File: src/rtl/bit_stream_packer_pkg.sv
// Shared types and sizing helpers for the bit stream packer and the
// downstream population counter it feeds.
package bit_stream_pkg;

   typedef enum logic {
      IDLE = 1'b0,
      FILL = 1'b1
   } packer_state_t;

   // Width of a bit counter able to hold 0..width inclusive
   function automatic int cnt_w(input int width);
      return $clog2(width) + 32'sd1;
   endfunction

endpackage

File: src/rtl/bit_stream_packer_if.sv
// Serial-bit input and packed-word output bundle of the bit stream packer.
interface bit_stream_packer_if
   import bit_stream_pkg::*;
#(
   parameter int WIDTH = 8
) ();

   localparam int CW = cnt_w(WIDTH);

   logic             bit_val_i;
   logic             bit_i;
   logic             bit_last_i;
   logic [WIDTH-1:0] data_o;
   logic [CW-1:0]    data_mod_o;
   logic             data_val_o;

   modport master (
      output bit_val_i, bit_i, bit_last_i,
      input  data_o, data_mod_o, data_val_o
   );

   modport slave (
      input  bit_val_i, bit_i, bit_last_i,
      output data_o, data_mod_o, data_val_o
   );

endinterface

File: src/rtl/bit_stream_packer.sv
// Packs a serial bit stream into WIDTH-bit words, emitting zero-padded
// partial words at end of frame so a downstream popcount stays exact.
module bit_stream_packer
   import bit_stream_pkg::*;
#(
   parameter int WIDTH     = 8,
   parameter bit MSB_FIRST = 1'b1
) (
   input logic                clk_i,
   input logic                arst_n_i,
   bit_stream_packer_if.slave bus
);

   localparam int CW = cnt_w(WIDTH);

   packer_state_t    state_r;
   logic [CW-1:0]    cnt_r;
   logic [WIDTH-1:0] shreg_r;
   logic [WIDTH-1:0] data_r;
   logic [CW-1:0]    data_mod_r;
   logic             data_val_r;

   logic [CW-1:0]    base_s;
   logic [CW-1:0]    pos_s;
   logic [WIDTH-1:0] word_s;
   logic             done_s;

   // Slot for the incoming bit, merged word, and word-completion decision
   always_comb begin
      base_s = '0;
      case (state_r)
         IDLE:    base_s = '0;
         FILL:    base_s = cnt_r;
         default: base_s = '0;
      endcase

      if (MSB_FIRST) begin
         pos_s = CW'(WIDTH - 1) - base_s;
      end else begin
         pos_s = base_s;
      end

      word_s = shreg_r;
      for (int i = 0; i < WIDTH; i++) begin
         if (CW'(i) == pos_s) begin
            word_s[i] = bus.bit_i;
         end else begin
            word_s[i] = shreg_r[i];
         end
      end

      if (bus.bit_val_i && (bus.bit_last_i || (base_s == CW'(WIDTH - 1)))) begin
         done_s = 1'b1;
      end else begin
         done_s = 1'b0;
      end
   end

   // Packer FSM: accumulate accepted bits, emit and clear on completion
   always_ff @(posedge clk_i or negedge arst_n_i) begin
      if (!arst_n_i) begin
         state_r    <= IDLE;
         cnt_r      <= '0;
         shreg_r    <= '0;
         data_r     <= '0;
         data_mod_r <= '0;
         data_val_r <= 1'b0;
      end else begin
         data_val_r <= 1'b0;
         if (done_s) begin
            data_r     <= word_s;
            data_mod_r <= base_s + CW'(1);
            data_val_r <= 1'b1;
            shreg_r    <= '0;
            cnt_r      <= '0;
            state_r    <= IDLE;
         end else if (bus.bit_val_i) begin
            shreg_r <= word_s;
            cnt_r   <= base_s + CW'(1);
            state_r <= FILL;
         end else begin
            shreg_r <= shreg_r;
            cnt_r   <= cnt_r;
            state_r <= state_r;
         end
      end
   end

   assign bus.data_o     = data_r;
   assign bus.data_mod_o = data_mod_r;
   assign bus.data_val_o = data_val_r;

endmodule

File: src/flat_wrapper.sv
// flat-port wrapper written by rule: the top's interface ports become plain ports
module bit_stream_packer_flat import bit_stream_pkg::*;
#(
   parameter int WIDTH     = 8,
   parameter bit MSB_FIRST = 1'b1
)
  (clk_i, arst_n_i, bus_bit_val_i, bus_bit_i, bus_bit_last_i, bus_data_o, bus_data_mod_o, bus_data_val_o);
  bit_stream_packer_if #(.WIDTH(WIDTH)) bus_i ();
  input logic clk_i;
  input logic arst_n_i;
  input wire logic [$bits(bus_i.bit_val_i)-1:0] bus_bit_val_i;
  input wire logic [$bits(bus_i.bit_i)-1:0] bus_bit_i;
  input wire logic [$bits(bus_i.bit_last_i)-1:0] bus_bit_last_i;
  output wire logic [$bits(bus_i.data_o)-1:0] bus_data_o;
  output wire logic [$bits(bus_i.data_mod_o)-1:0] bus_data_mod_o;
  output wire logic [$bits(bus_i.data_val_o)-1:0] bus_data_val_o;
  assign bus_i.bit_val_i = bus_bit_val_i;
  assign bus_i.bit_i = bus_bit_i;
  assign bus_i.bit_last_i = bus_bit_last_i;
  assign bus_data_o = bus_i.data_o;
  assign bus_data_mod_o = bus_i.data_mod_o;
  assign bus_data_val_o = bus_i.data_val_o;
  bit_stream_packer #(.WIDTH(WIDTH), .MSB_FIRST(MSB_FIRST)) u_core (.clk_i(clk_i), .arst_n_i(arst_n_i), .bus(bus_i));
endmodule
File: config.mk
export PLATFORM = ihp-sg13g2
export DESIGN_NAME = bit_stream_packer_flat
export DESIGN_NICKNAME = d
export VERILOG_FILES = /design/src/rtl/bit_stream_packer_pkg.sv /design/src/rtl/bit_stream_packer_if.sv /design/src/rtl/bit_stream_packer.sv /design/src/flat_wrapper.sv
export SDC_FILE = /design/constraint.sdc
export NUM_CORES = 1
export LEC_CHECK = 0
export ABC_AREA = 1
export BUFFER_PORTS_ARGS = -buffer_cell sg13g2_buf_2
export CORE_UTILIZATION = 23
export DETAILED_ROUTE_END_ITERATION = 12
export SLEW_MARGIN = 0
export SYNTH_ARGS = -nofsm -noshare
export SYNTH_HDL_FRONTEND = slang
export SYNTH_SLANG_ARGS = --single-unit
File: constraint.sdc
create_clock -name clk_i -period 1.57 [get_ports clk_i]
set_clock_uncertainty 0.05 [all_clocks]
set_input_delay 0.314 -clock clk_i [delete_from_list [all_inputs] [get_ports clk_i]]
set_output_delay 0.314 -clock clk_i [all_outputs]
set_load 0.02 [all_outputs]
After elaboration in Yosys (flattened, before gate mapping):

Cells that the tools add are included.

* add/sub/neg operators: 2
* bitwise gates (word level): 1
* multiplexer cells: 17
* eq/ne operators: 8
* reduce and logical (&&, ||, !) cells: 4

Operators with widths (number)
* equality test 3 x 4 -> 1 bit, first input constant: 4
* 2-to-1 mux 8 bit: 2
* 2-to-1 mux 1 bit: 12
* equality test 2 x 4 -> 1 bit, first input constant: 2
* 2-to-1 mux 4 bit: 2
* one-hot mux 4 bit (2 select lines): 1
* adder 4 x 1 -> 4 bit, second input constant: 1
* equality test 1 x 4 -> 1 bit, first input constant: 1
* equality test 4 x 3 -> 1 bit, second input constant: 1
* logical NOT 4 bit: 1
* subtractor 3 x 4 -> 4 bit, first input constant: 1
* nonzero test 2 bit: 1
* logical AND 1 bit: 1
* logical OR 1 bit: 1
* NOT 1 bit: 1

* register bits: 26
* word-level logic and storage cells: 38

Depth between registers and ports, before layout:

Gate-level depths: netlist of the first run.

* depth after elaboration: 7
* mapped depth: 9
* gate-level depth less buffers: 8

Worst setup path before layout of the first run:

Ideal clock, no wire load.

* path type: register -> register
* from: register u_core.state_r
* to: register u_core.data_r[4], in the netlist u_core.bus.data_o[4]
* arrival time: 818 ps
* path slack: 585 ps
* setup time: 117 ps
* stages on the path, launching flop included: 9
* period minus slack after synthesis: 985 ps
* cell sequence: dfrbpq_1 > buf_8 > nand2_2 > nor2_2 > nand3_1 > a21oi_1 > buf_4 > nand2_1 > nand2_1

* word-level cells in the longest chain between the ends: 6
* elaborated cells between the ends (all ways): 9
* those cells by class: add/sub (1); eq/ne (2); mux (3); bitwise (1); reduce/logical (2)

RTL lines
* start, declared: RTL line bit_stream_packer.sv:16 `packer_state_t state_r;`
* start signal, assigned: RTL line bit_stream_packer.sv:84 `state_r <= state_r;`
* NOT 1 bit: RTL line bit_stream_packer.sv:31 `case (state_r)`
* one-hot mux 4 bit (2 select lines) (*): RTL line bit_stream_packer.sv:31
* equality test 4 x 3 -> 1 bit (*): RTL line bit_stream_packer.sv:52 `if (bus.bit_val_i && (bus.bit_last_i || (base_s == CW'(WIDTH - 1)))) begin`
* logical OR 1 bit (*): RTL line bit_stream_packer.sv:52
* logical AND 1 bit (*): RTL line bit_stream_packer.sv:52
* 2-to-1 mux 1 bit (*): RTL line bit_stream_packer.sv:52
* named net u_core.done_s: RTL line bit_stream_packer.sv:26 `logic done_s;`
* end signal, assigned: RTL line bit_stream_packer.sv:71 `data_r <= word_s;`
* end, declared: RTL line bit_stream_packer.sv:19 `logic [WIDTH-1:0] data_r;`

The timed path passes the listed nets; every way through them passes the cells marked *.
A chain may end at the register's enable or synchronous reset.

Final worst setup path of the first run:

* from: register u_core.cnt_r[0]
* to: register u_core.data_mod_r[3], in the netlist u_core.bus.data_mod_o[3]

* word-level cells in the longest chain between the ends: 5
* elaborated cells between the ends (all ways): 6
* those cells by class: add/sub (1); eq/ne (1); mux (2); reduce/logical (2)

RTL lines
* start, declared: RTL line bit_stream_packer.sv:17 `logic [CW-1:0] cnt_r;`
* start signal, assigned: RTL line bit_stream_packer.sv:79 `cnt_r <= base_s + CW'(1);`
* start signal, assigned: RTL line bit_stream_packer.sv:83 `cnt_r <= cnt_r;`
* one-hot mux 4 bit (2 select lines) (*): RTL line bit_stream_packer.sv:31
* equality test 4 x 3 -> 1 bit: RTL line bit_stream_packer.sv:52
* logical OR 1 bit: RTL line bit_stream_packer.sv:52
* logical AND 1 bit: RTL line bit_stream_packer.sv:52
* 2-to-1 mux 1 bit: RTL line bit_stream_packer.sv:52
* end signal, assigned: RTL line bit_stream_packer.sv:72 `data_mod_r <= base_s + CW'(1);`
* end, declared: RTL line bit_stream_packer.sv:20 `logic [CW-1:0] data_mod_r;`

Mark *: on every way between the ends. The rest lies on a longest branch, timed or not.

==> results.txt, run 1 <==
status - finished, final reports clean
global-route wire length before repair - 6.508 mm
Slew @ Worst Pin - 274.5 ps
Clock Sinks - 26
Post-CTS Setup Bufs - 0
Area Growth Syn to Fin - 10.14%
Psw - 0.2285 mW
Sequential Power Share - 72.0%
Comb power frac - 8.0%
tapcell count - 0
die height - 136.0 um
WS Path Type - register to register
most used cell, CP - nand2_1
Hold Crit Class - register to register
ANT nets after route - 0
I/O Pins - 18
leakage power - 461.3 nW
Mapped Area - 2344 um^2
Worst-path clk slew - 50 ps
Starting Density - 23.78%
fmax - 0.8284 GHz
WL/cell - 20.85 um
Final Hold Viols - 0
deepest clock path buffer count - 2
gr usage total - 3.308%
DRC viols - 0
Crit Path Max Fanout - 8
nets - 197
H-tree levels - 2
via count - 1059
Yosys top cell by area - dfrbpq_1
hold_ws - 238.2 ps
max-cap violations - 0
Yosys Warn Count - 1
synth top area cells - dfrbpq_1, nand2_1, nand3_1, inv_1, o21ai_1
drt pass-1 iters - 4
CTS resizes - 0
Syn Nets - 169
vias in the first global route - 1069
Ant. Diodes - 0
Post-Route WL - 4.003 mm
RSZ-0062 raised after global routing - false
Die ar. - 18480 um^2
Setup violations, final - 0
DRT iter0 DRCs - 64
pin count of the biggest net entering global routing - 9
dpl hpwl - 3.162 mm
post-synthesis sequential area ratio - 54.33%
Buf/Inv on CP - 1
core area - 9859 um^2
clock power share - 20.0%
share of the synthesized area in the top cell type - 54.33%
CTS tree - done
crit path time final - 1207 ps
fin crit share - 76.89%
GP Congestion - 0.4355
crit-path cells - nand2_2, nor2_2, nand3_1, a21oi_1, buf_2, nand2_1, nand2_1
Inserted Clock Buffers - 5
cells after synthesis - 164
Int Power - 1.093 mW
synthesized area per cell - 14.29 um^2
Switching Share - 17.28%
critical path startpoint category - register
power density cells - 512.2 nW/um^2
Yosys cell types - 13
Placed Area - 2498 um^2
Synth Register Bits - 26
Row Count - 26
# hold bufs at CTS - 0
crit end category - register
Tot Pwr - 1.322 mW
ratio of cells with drive above 1 in the final layout - 14.06%
crit path DAT - 1240 ps
Max Slew Vio Count - 0
VDD IR max - 3.701 mV
setup tns final - 0 ps
max-fanout violation count - 0
max incr delay on CP - 240 ps
vias per inst - 5.516
cell family with most CP delay - simple AND/OR/NAND/NOR gates
Post-Place Cells - 185
Congestion Overflow GR - 0
Skew-Pair Late Insertion Delay - 200 ps
Worst EP required - 1610 ps
IO buf count - 17
fin area - 2582 um^2
Die X-Extent - 136.0 um
post-route insts no fill - 192
Slew HR - 89.05%
initial antenna violation count - 0
Worst path slowest cell - dfrbpq_1
Root Buffer - buf_4
-- Yosys cell counts --
master / instances
a21oi_1: 3
buf_1: 2
buf_4: 2
buf_8: 1
dfrbpq_1: 26
inv_1: 13
nand2_1: 86
nand2_2: 3
nand3_1: 13
nor2_1: 4
nor2_2: 1
nor3_1: 3
o21ai_1: 7
-- metrics by stage --
step	util (%)	setup slack, ps
floorplan	-	584.9
global placement	25.34	379.9
detailed placement	25.34	387.5
CTS	26.19	364.5
global route	26.19	222.6
finish	26.19	362.9
-- per-layer routing --
metal	up-vias	wire length, um	track usage [%]
Metal5	-	0	0
Metal4	0	107	0
Metal3	18	1810	5.235
Metal2	452	2085	8.350
Metal1	589	-	-
-- worst min-delay path: stages (launching register included) --
cell      delay (ps)
dfrbpq_1         180
nand2_1           40
nand2_1           40
-- path summary, 6_finish.rpt --
| check | from | to | slack (ps) | cells past startpoint |
|---|---|---|---|---|
| max in group asynchronous | arst_n_i | u_core.shreg_r[4] | 860 | 2 |
| max | u_core.cnt_r[0] | u_core.bus.data_mod_o[3] | 360 | 7 |
| min reg2reg | u_core.bus.data_mod_o[1] | u_core.bus.data_mod_o[1] | 240 | 2 |
| min in group asynchronous | arst_n_i | u_core.shreg_r[7] | 310 | 1 |
| max reg2reg | u_core.cnt_r[0] | u_core.bus.data_mod_o[3] | 360 | 7 |
| min | u_core.bus.data_mod_o[1] | u_core.bus.data_mod_o[1] | 240 | 2 |
-- power by group through the flow --
stage          sequential, mW  combinational, mW  clock [mW]
4_1_cts                 0.953              0.108       0.271
6_report                0.952              0.106       0.265
3_5_place_dp            0.965              0.107           0
2_1_floorplan           0.973             0.0544           0
5_1_grt                 0.954              0.120       0.300
3_3_place_gp            0.964              0.108           0
-- layout make-up --
type / instances / area, um^2
Timing Repair Buffer: 26 / 221.4
Clock buffer: 5 / 72.58
Inverter: 13 / 70.76
Sequential cell: 26 / 1274
Fill cell: 687 / 7278
Clock inverter: 2 / 10.89
Multi-Input combinational cell: 120 / 932.6
-- state kept, by name (all words and copies together), names as in the netlist --
name / flops
u_core.state_r: 1
u_core.shreg_r: 8
u_core.bus.data_mod_o: 4
u_core.bus.data_val_o: 1
u_core.bus.data_o: 8
u_core.cnt_r: 4
-- kinds of logic (layout without fill, tap and decap cells) --
kind of cell,Yosys count,in the layout,share of synthesized area (%)
simple gates,110,110,35.91
flops,26,26,54.33
buf+inv,18,46,5.882
compound gates,10,10,3.870
-- cells in the final DEF (no fill, tap or decap), drive strengths merged --
master	count
a21oi	3
nand3	13
buf	31
nand2	89
nor3	3
nor2	5
inv	15
dfrbpq	26
o21ai	7
Power figures use the tool's default switching activity.
==> inputs of run 2 (changes only) <==
- ABC_AREA: 1 -> 0
- clock period: 1.57 -> 1.19 ns (I/O delays scaled with it)
==> results.txt, run 2 <==
Crit Path Max Fanout - 7
commonest non-fill, non-tap cells in the layout - dfrbpq_1, buf_2, o21ai_1, mux2_1
Post-Route WL - 4.279 mm
ANT nets after route - 0
max-fanout violation count - 0
die height - 137.8 um
global-route wire length before repair - 6.811 mm
fin area - 2727 um^2
WS Path Type - register to register
Top FF cell, synth - dfrbpq_1
most common cell in the netlist - dfrbpq_1
nets - 175
pin count of the biggest net entering global routing - 9
post-synthesis sequential area ratio - 52.39%
status - finished, final reports clean
Syn Nets - 142
leakage power - 465.8 nW
share of the synthesized area in the top cell type - 52.39%
Clock Sinks - 26
synth top area cells - dfrbpq_1, mux2_1, o21ai_1, nand3_1, a21oi_1
drt pass-1 iters - 4
Int Power - 1.519 mW
Metal4 Usage GRT - 0%
GP Congestion - 0.4671
Yosys cell types - 28
Final Hold Viols - 0
gr usage total - 3.230%
Switching Share - 18.14%
Worst-path clk slew - 50 ps
Hold Crit Class - primary input to register
I/O Pins - 18
fin crit share - 93.91%
VDD IR max - 3.704 mV
Slew @ Worst Pin - 281.2 ps
RSZ-0062 raised after global routing - false
Slew HR - 88.79%
Core Util, Final - 27.14%
Starting Density - 24.20%
hold_ws - 177.4 ps
crit path DAT - 1150 ps
Yosys Warn Count - 1
Root Buffer - buf_4
ratio of cells with drive above 1 in the final layout - 19.41%
filler cell count - 695
via count - 1029
pre-CTS WS - 64.85 ps
Final Worst Setup Slack - 72.43 ps
Congestion Overflow GR - 0
top post-synthesis cells by count - dfrbpq_1, mux2_1, o21ai_1
# hold bufs at CTS - 0
commonest non-fill, non-tap cell in the layout - dfrbpq_1
power density cells - 680.5 nW/um^2
deepest clock path buffer count - 2
Die ar. - 18990 um^2
synthesized area per cell - 17.75 um^2
Post-Place Cells - 162
Metal2 usage - 7.362%
dpl hpwl - 3.327 mm
max-cap violations - 0
Skew-Pair Late Insertion Delay - 200 ps
Yosys top cell by area - dfrbpq_1
clock power share - 19.2%
Sequential Power Share - 69.6%
crit path time final - 1118 ps
tapcell count - 0
most used routing layer - Metal2
DRC viols - 0
Max Slew Vio Count - 0
core area - 10050 um^2
DRT iter0 DRCs - 36
WL/cell - 25.17 um
initial antenna violation count - 0
Row Count - 26
Mapped Area - 2431 um^2
H-tree levels - 2
fmax - 0.8948 GHz
Worst EP required - 1230 ps
Ant. Diodes - 0
Tot Pwr - 1.856 mW
crit end category - register
setup tns final - 0 ps
Metal3 Track Usage GR - 5.731%
IO buf count - 17
critical path startpoint category - register
Comb power frac - 11.2%
Synth Register Bits - 26
vias per inst - 6.053
CTS tree - done
Area Growth Syn to Fin - 12.16%
vias in the first global route - 1085
Psw - 0.3366 mW
post-route insts no fill - 170
cells after synthesis - 137
Placed Area - 2631 um^2
Die X-Extent - 137.8 um
Setup violations, final - 0
Inserted Clock Buffers - 5
run 2: cell count changes after synthesis, sizes merged, moves of 4 or more:
cell and change:
mux2 +16, nand3 -4, o21ai +9, a21oi +6
nor2b +4, nand2 -80
run 2: cells by family (layout without fill, tap and decap cells):
kind of cell / count (synthesis) / after routing / share of synthesized area [%]
AOI/OAI and AO/OA: 29 / 29 / 11.49
muxes: 16 / 16 / 11.94
buffers and inverters: 19 / 52 / 5.896
and+or+nand+nor: 45 / 45 / 17.09
xor gates and xnor gates: 2 / 2 / 1.194
DFF: 26 / 26 / 52.39
run 2: area by class of cell:
class / instances / area [um^2] / area share [%]
flip-flops and latches: 26 / 1279 / 46.91
clock inverters: 2 / 10.89 / 0.3992
inverters: 11 / 59.88 / 2.196
multi-input cells: 92 / 1014 / 37.19
repair buffers: 34 / 290.3 / 10.65
clock buffers: 5 / 72.58 / 2.661
run 2: timing repair:
action,in CTS,in global routing
setup buffers,0,1
endpoints found under the setup margin,0,9
resized for setup,0,3
run 2: worst max-delay path, cell delays in order, from the launching register on:
cell and delay [ps]:
dfrbpq_1 250, nand2b_1 160, nor4_1 220, mux2_1 220, mux2_1 110
run 2: power groups by stage:
stage / sequential, mW / combinational [mW] / clock [mW]
floorplan: 1.32 / 0.111 / 0
global placement: 1.31 / 0.211 / 0
detailed placement: 1.31 / 0.212 / 0
CTS: 1.29 / 0.211 / 0.361
global route: 1.30 / 0.230 / 0.392
finish: 1.29 / 0.208 / 0.356
run 2: layer usage:
metal | wire length (um) | up-vias
Metal2 | 2060 | 455
Metal5 | 0 | -
Metal1 | - | 557
Metal4 | 55 | 0
Metal3 | 2164 | 17
run 2: path summary, 6_finish.rpt:
check / startpoint / to / slack [ps] / depth (start not counted)
min in group asynchronous: arst_n_i / u_core.shreg_r[0] / 190 / 1
setup / recovery: u_core.cnt_r[3] / u_core.bus.data_o[3] / 70 / 4
setup reg to reg: u_core.cnt_r[3] / u_core.bus.data_o[3] / 70 / 4
max in group asynchronous: arst_n_i / u_core.bus.data_o[7] / 590 / 2
hold / removal: bus_bit_last_i / u_core.shreg_r[1] / 180 / 2
hold reg to reg: u_core.shreg_r[0] / u_core.shreg_r[0] / 230 / 1
